## config.mk

```make
export PLATFORM = ihp-sg13g2
export DESIGN_NAME = approx_adder_err_sweeper
export DESIGN_NICKNAME = d
export VERILOG_FILES = /design/src/rtl/approx_adder_err_sweeper.sv
export SDC_FILE = /design/constraint.sdc
export NUM_CORES = 1
export LEC_CHECK = 0
export BUFFER_PORTS_ARGS = -buffer_cell sg13g2_buf_2
export CAP_MARGIN = 15
export CORE_ASPECT_RATIO = 2
export CORE_UTILIZATION = 30
export CTS_CLUSTER_DIAMETER = 200
export CTS_CLUSTER_SIZE = 5
export DETAILED_ROUTE_END_ITERATION = 10
export PLACE_DENSITY = 0.5
export SYNTH_ARGS = -nofsm -noshare
export SYNTH_HDL_FRONTEND = slang
export SYNTH_SLANG_ARGS = --single-unit
```

## constraint.sdc

```tcl
create_clock -name clk -period 5.2 [get_ports clk]
set_clock_uncertainty 0.05 [all_clocks]
set_input_delay 0.26 -clock clk [delete_from_list [all_inputs] [get_ports clk]]
set_output_delay 0.26 -clock clk [all_outputs]
set_load 0.02 [all_outputs]
```

## src/rtl/approx_adder_err_sweeper.sv

```systemverilog
// Exhaustive error characteriser for one external W-bit approximate adder.
// Sweeps every operand pair, aligns the exact sum with the DUT latency and accumulates error metrics.
module approx_adder_err_sweeper #(
  parameter int W       = 8,
  parameter int DUT_LAT = 0,
  parameter int ACC_W   = 40
) (
  input  logic             clk,
  input  logic             rst_n,
  input  logic             start,
  input  logic             abort,
  output logic             busy,
  output logic             done,
  output logic [W-1:0]     op_a,
  output logic [W-1:0]     op_b,
  input  logic [W:0]       approx_sum,
  output logic [2*W:0]     err_cnt,
  output logic [3*W+1:0]   err_sum,
  output logic [ACC_W-1:0] sse,
  output logic [W:0]       max_abs_err
);

  localparam int IW    = 2 * W;
  localparam int ERR_W = W + 2;
  localparam int SQ_W  = 2 * ERR_W;
  localparam int SUM_W = 3 * W + 2;
  localparam int CNT_W = 2 * W + 1;

  typedef enum logic [1:0] {S_IDLE, S_RUN, S_DRAIN, S_DONE} state_t;

  state_t             state_q, state_d;
  logic [IW-1:0]      idx_q, idx_d, idx_nxt;
  logic [W-1:0]       op_a_q, op_a_d, op_b_q, op_b_d;
  logic [DUT_LAT:0]   vld_q, vld_d;
  logic [W:0]         exact_q [DUT_LAT+1];
  logic [W:0]         exact_d [DUT_LAT+1];
  logic [CNT_W-1:0]   err_cnt_q, err_cnt_d;
  logic [SUM_W-1:0]   err_sum_q, err_sum_d;
  logic [ACC_W-1:0]   sse_q, sse_d;
  logic [W:0]         max_q, max_d;

  logic               head_vld, pending;
  logic signed [ERR_W-1:0] err_e, abs_e;
  logic signed [SQ_W-1:0]  err_sq;

  always_comb begin
    state_d   = state_q;
    idx_d     = idx_q;
    op_a_d    = op_a_q;
    op_b_d    = op_b_q;
    err_cnt_d = err_cnt_q;
    err_sum_d = err_sum_q;
    sse_d     = sse_q;
    max_d     = max_q;
    idx_nxt   = idx_q + IW'(1);

    // Stage 0 travels with the operand register; stages 1..DUT_LAT model the DUT latency.
    vld_d      = '0;
    exact_d[0] = exact_q[0];
    for (int i = 1; i <= DUT_LAT; i++) begin
      vld_d[i]   = vld_q[i-1];
      exact_d[i] = exact_q[i-1];
    end

    head_vld = vld_q[DUT_LAT];
    pending  = 1'b0;
    for (int i = 0; i < DUT_LAT; i++) begin
      pending = pending | vld_q[i];
    end

    err_e  = signed'(ERR_W'(approx_sum)) - signed'(ERR_W'(exact_q[DUT_LAT]));
    abs_e  = err_e[ERR_W-1] ? -err_e : err_e;
    err_sq = err_e * err_e;

    if (head_vld) begin
      err_cnt_d = err_cnt_q + CNT_W'(err_e != '0);
      err_sum_d = err_sum_q + SUM_W'(err_e);
      sse_d     = sse_q + ACC_W'(err_sq);
      if (abs_e[W:0] > max_q) begin
        max_d = abs_e[W:0];
      end
    end

    case (state_q)
      S_IDLE, S_DONE: begin
        if (start && !abort) begin
          state_d    = S_RUN;
          idx_d      = '0;
          op_a_d     = '0;
          op_b_d     = '0;
          vld_d[0]   = 1'b1;
          exact_d[0] = '0;
          err_cnt_d  = '0;
          err_sum_d  = '0;
          sse_d      = '0;
          max_d      = '0;
        end
      end
      S_RUN: begin
        if (abort) begin
          state_d = S_IDLE;
          vld_d   = '0;
        end else begin
          idx_d      = idx_nxt;
          op_a_d     = idx_nxt[IW-1:W];
          op_b_d     = idx_nxt[W-1:0];
          vld_d[0]   = 1'b1;
          exact_d[0] = {1'b0, idx_nxt[IW-1:W]} + {1'b0, idx_nxt[W-1:0]};
          if (&idx_nxt) begin
            state_d = S_DRAIN;
          end
        end
      end
      S_DRAIN: begin
        if (abort) begin
          state_d = S_IDLE;
          vld_d   = '0;
        end else if (head_vld && !pending) begin
          state_d = S_DONE;
        end
      end
      default: state_d = S_IDLE;
    endcase
  end

  always_ff @(posedge clk) begin
    if (!rst_n) begin
      state_q   <= S_IDLE;
      idx_q     <= '0;
      op_a_q    <= '0;
      op_b_q    <= '0;
      vld_q     <= '0;
      err_cnt_q <= '0;
      err_sum_q <= '0;
      sse_q     <= '0;
      max_q     <= '0;
      for (int i = 0; i <= DUT_LAT; i++) begin
        exact_q[i] <= '0;
      end
    end else begin
      state_q   <= state_d;
      idx_q     <= idx_d;
      op_a_q    <= op_a_d;
      op_b_q    <= op_b_d;
      vld_q     <= vld_d;
      err_cnt_q <= err_cnt_d;
      err_sum_q <= err_sum_d;
      sse_q     <= sse_d;
      max_q     <= max_d;
      for (int i = 0; i <= DUT_LAT; i++) begin
        exact_q[i] <= exact_d[i];
      end
    end
  end

  assign busy        = (state_q == S_RUN) || (state_q == S_DRAIN);
  assign done        = (state_q == S_DONE);
  assign op_a        = op_a_q;
  assign op_b        = op_b_q;
  assign err_cnt     = err_cnt_q;
  assign err_sum     = err_sum_q;
  assign sse         = sse_q;
  assign max_abs_err = max_q;

endmodule

```

==> results by group <==
Die
  • Starting density of the core: between 30% and 40%
  • Area of the die: 0.106 mm2
  • Die width: ~240 um
  • Chip height: between 400 and 500 um
  • Core footprint: 0.0821 mm2
  • FP Rows: 107
  • Ports: 123
  • # Taps: 0

Worst setup path
  • Crit Path Max Fanout: 6
  • Slowest CP cell: a221oi_1
  • WP data required: 5.32 ns
  • Worst path max stage delay: 0.26 ns
  • Setup crit start kind: register
  • Arr. time, crit path: 5.13 ns
  • CP Capture Type: register
  • Most used cell, CP: buf_2
  • Crit Path Category: reg -> reg

Final layout
  • Share of post-route cells with drive strength above 1: 12.9%
  • Final non-filler cell total: approximately 2600
  • Area Growth Syn to Fin: 25.9%
  • Post-layout nets: 2620
  • Most frequent cells in the layout: 424 x buf_1, 261 x nor2_1, 190 x buf_2, 182 x nand2_1, 172 x o21ai_1
  • # diodes: 0
  • Commonest non-fill, non-tap cell in the layout: buf_1
  • Final Cell Area: 0.0313 mm2

STA
  • Slew HR: 77.4%
  • Fmax: 199 MHz
  • Tcrit/Tclk final: 96.4%
  • Max-fanout violation count: 1
  • Tightest Pin Transition: 0.566 ns
  • Fin crit period: roughly 5 ns
  • RSZ-0062 raised after global routing: true
  • Setup-failing EPs final: 0
  • Slack of the critical path: 0.187 ns
  • Slew Viols, Final: 0
  • Final Hold Vio Count: 0

Place
  • DPL Wire Length: roughly 57000 um
  • Placed Cells: 2510
  • Number of buffers added on ports: approximately 120
  • Pre-CTS setup slack: -0.219 ns
  • Cell Area, Placed: 0.0284 mm2
  • GPL Wtd Cong: 0.524

Route
  • DR iter-0 viols: 1084
  • DRT antenna net count: 0
  • DRT Pass-1 Iters: 5
  • DR vias: between 15000 and 20000
  • WL Metal4: 5790 um
  • Metal3 wire len: approximately 23000 um
  • DR vias/cell: between 6 and 7
  • WL Metal2: 39300 um
  • Drc violations: 0
  • Wire per inst: approximately 26 um
  • Final WL: 67900 um

Power and ir drop
  • Pwr dens: 144 mW/mm2
  • Net Sw Power: about 1.2 mW
  • Comb power frac: approximately 30%
  • Sequential Power Share: 29.9%
  • P_leak: 3300 nW
  • Clk pwr share: 40.5%
  • Design Power: 4.50 mW
  • Worst IR Drop VDD: roughly 0.0026 V
  • P_int: 3.25 mW
  • Net Sw Frac: between 20% and 30%

CTS
  • H-tree depth: 5
  • CTS max path bufs: 3
  • Clock slew at reported path FFs: around 0.020 ns
  • Clk sink count: 120
  • Clk Latency, worst-skew pair: ~0.30 ns
  • CTS hold repair buffers: 0
  • CTS tree: built
  • CTS Buf Count: 49
  • CTS root buffer: buf_16

Synth
  • Seq/Total Area, Yosys: 23.6%
  • Syn Area/Cell: between 10 and 15 um2
  • Count of cell types in the netlist: 40
  • Gate Count Post-Synth: 2046
  • Flop and latch count out of synthesis: 120
  • Synth warn: 1
  • Most used DFF post-synth: dfrbpq_1
  • Mapped Area: 0.0249 mm2

GRT
  • GR Overflow Total: 0
  • Vias in the first global route: 14900
  • Total Routing Usage GR: 8.45%
  • First-pass GRT wire length: 104000 um
  • Initial antenna violation count: 1
  • Largest net degree at the start of global routing: 17

Min path
  • Worst min path class: in -> reg

Run
  • Total of max-cap violations: 0

Status
  • Status: finished, violations left
  • Failing checks: max-fanout violations
-- per-layer routing --
metal | share of wire, % | track usage [%]
Metal2 | 58 | 24.5
Metal3 | 34 | 10.1
Metal4 | 8.5 | 1.01
Metal5 | 0 | 0
-- cell families after synthesis --
| group | synth area share, % |
|---|---|
| AO/OA/AOI/OAI | 18.7 |
| AND/OR/NAND/NOR | 32.0 |
| flip-flops | 23.6 |
| buffers and inverters | 10.6 |
| other | 0.0292 |
| multiplexers | 1.53 |
| XOR/XNOR | 13.5 |
-- through the flow --
stage                     hold WS [ns]  setup TNS, ns  utilization [%]
after floorplan                  0.292              0                -
after global placement           0.261          -1.99             34.5
after detailed placement         0.273          -2.57             34.5
after CTS                       0.0537              0             37.4
after global routing            0.0780          -1.15             38.1
final                            0.105              0             38.1
-- worst max-delay path, delay by kind of cell, from the launching register on --
family / cells / cell delay [ns]
AO/OA/AOI/OAI: 16 / 1.78
buffers and inverters: 12 / 1.43
flip-flops: 1 / 0.17
AND/OR/NAND/NOR: 8 / 0.92
XOR/XNOR: 3 / 0.34
multiplexers: 1 / 0.19
-- Yosys cell counts, types with 53 or more instances --
master    number  area [um2]
buf_1        191        1390
a21oi_1      127        1150
a22oi_1       53         575
nand3_1       96         871
nor2_1       266        1930
o21ai_1      172        1560
xnor2_1      163        2370
dfrbpq_1     120        5880
nand2_1      184        1340
nor3_1        62         562
xor2_1        69        1000
inv_1         58         316
-- worst paths after layout --
check                  from              to  slack (ns)  cells after the start
max           exact_q[0][0]         sse[37]        0.19                     40
min                   rst_n   exact_q[0][5]        0.10                      2
max reg2reg   exact_q[0][0]         sse[37]        0.19                     40
min reg2reg  max_abs_err[5]  max_abs_err[5]        0.28                      2
-- cell type report --
type	instances	area [um2]
multi-input combinational	1609	16600
inverter	59	327
tie	120	871
fill	5541	50800
timing repair buffer	648	5420
sequential	120	5880
clock buffer	49	2220
clock inverter	8	43.5
-- flip-flops by register name, summed over array words and instances, names as in the netlist --
name / flops
err_sum: 26
state_q: 2
sse: 40
head_vld: 1
exact_q: 9
max_abs_err: 9
idx_q: 16
err_cnt: 17
-- power groups by stage --
stage | registers (mW) | clock network (mW) | logic [mW]
2_1_floorplan | 1.35 | 0 | 0.852
3_3_place_gp | 1.35 | 0 | 1.25
3_5_place_dp | 1.35 | 0 | 1.27
4_1_cts | 1.35 | 1.85 | 1.28
5_1_grt | 1.35 | 1.90 | 1.48
6_report | 1.34 | 1.82 | 1.33
-- what timing repair did --
action | in CTS | in global routing
setup buffers | 6 | 40
resized for setup | 5 | 62
setup endpoints to repair | 18 | 24
pin swaps | 4 | 57
No activity file was read; power rests on OpenSTA's default activity.
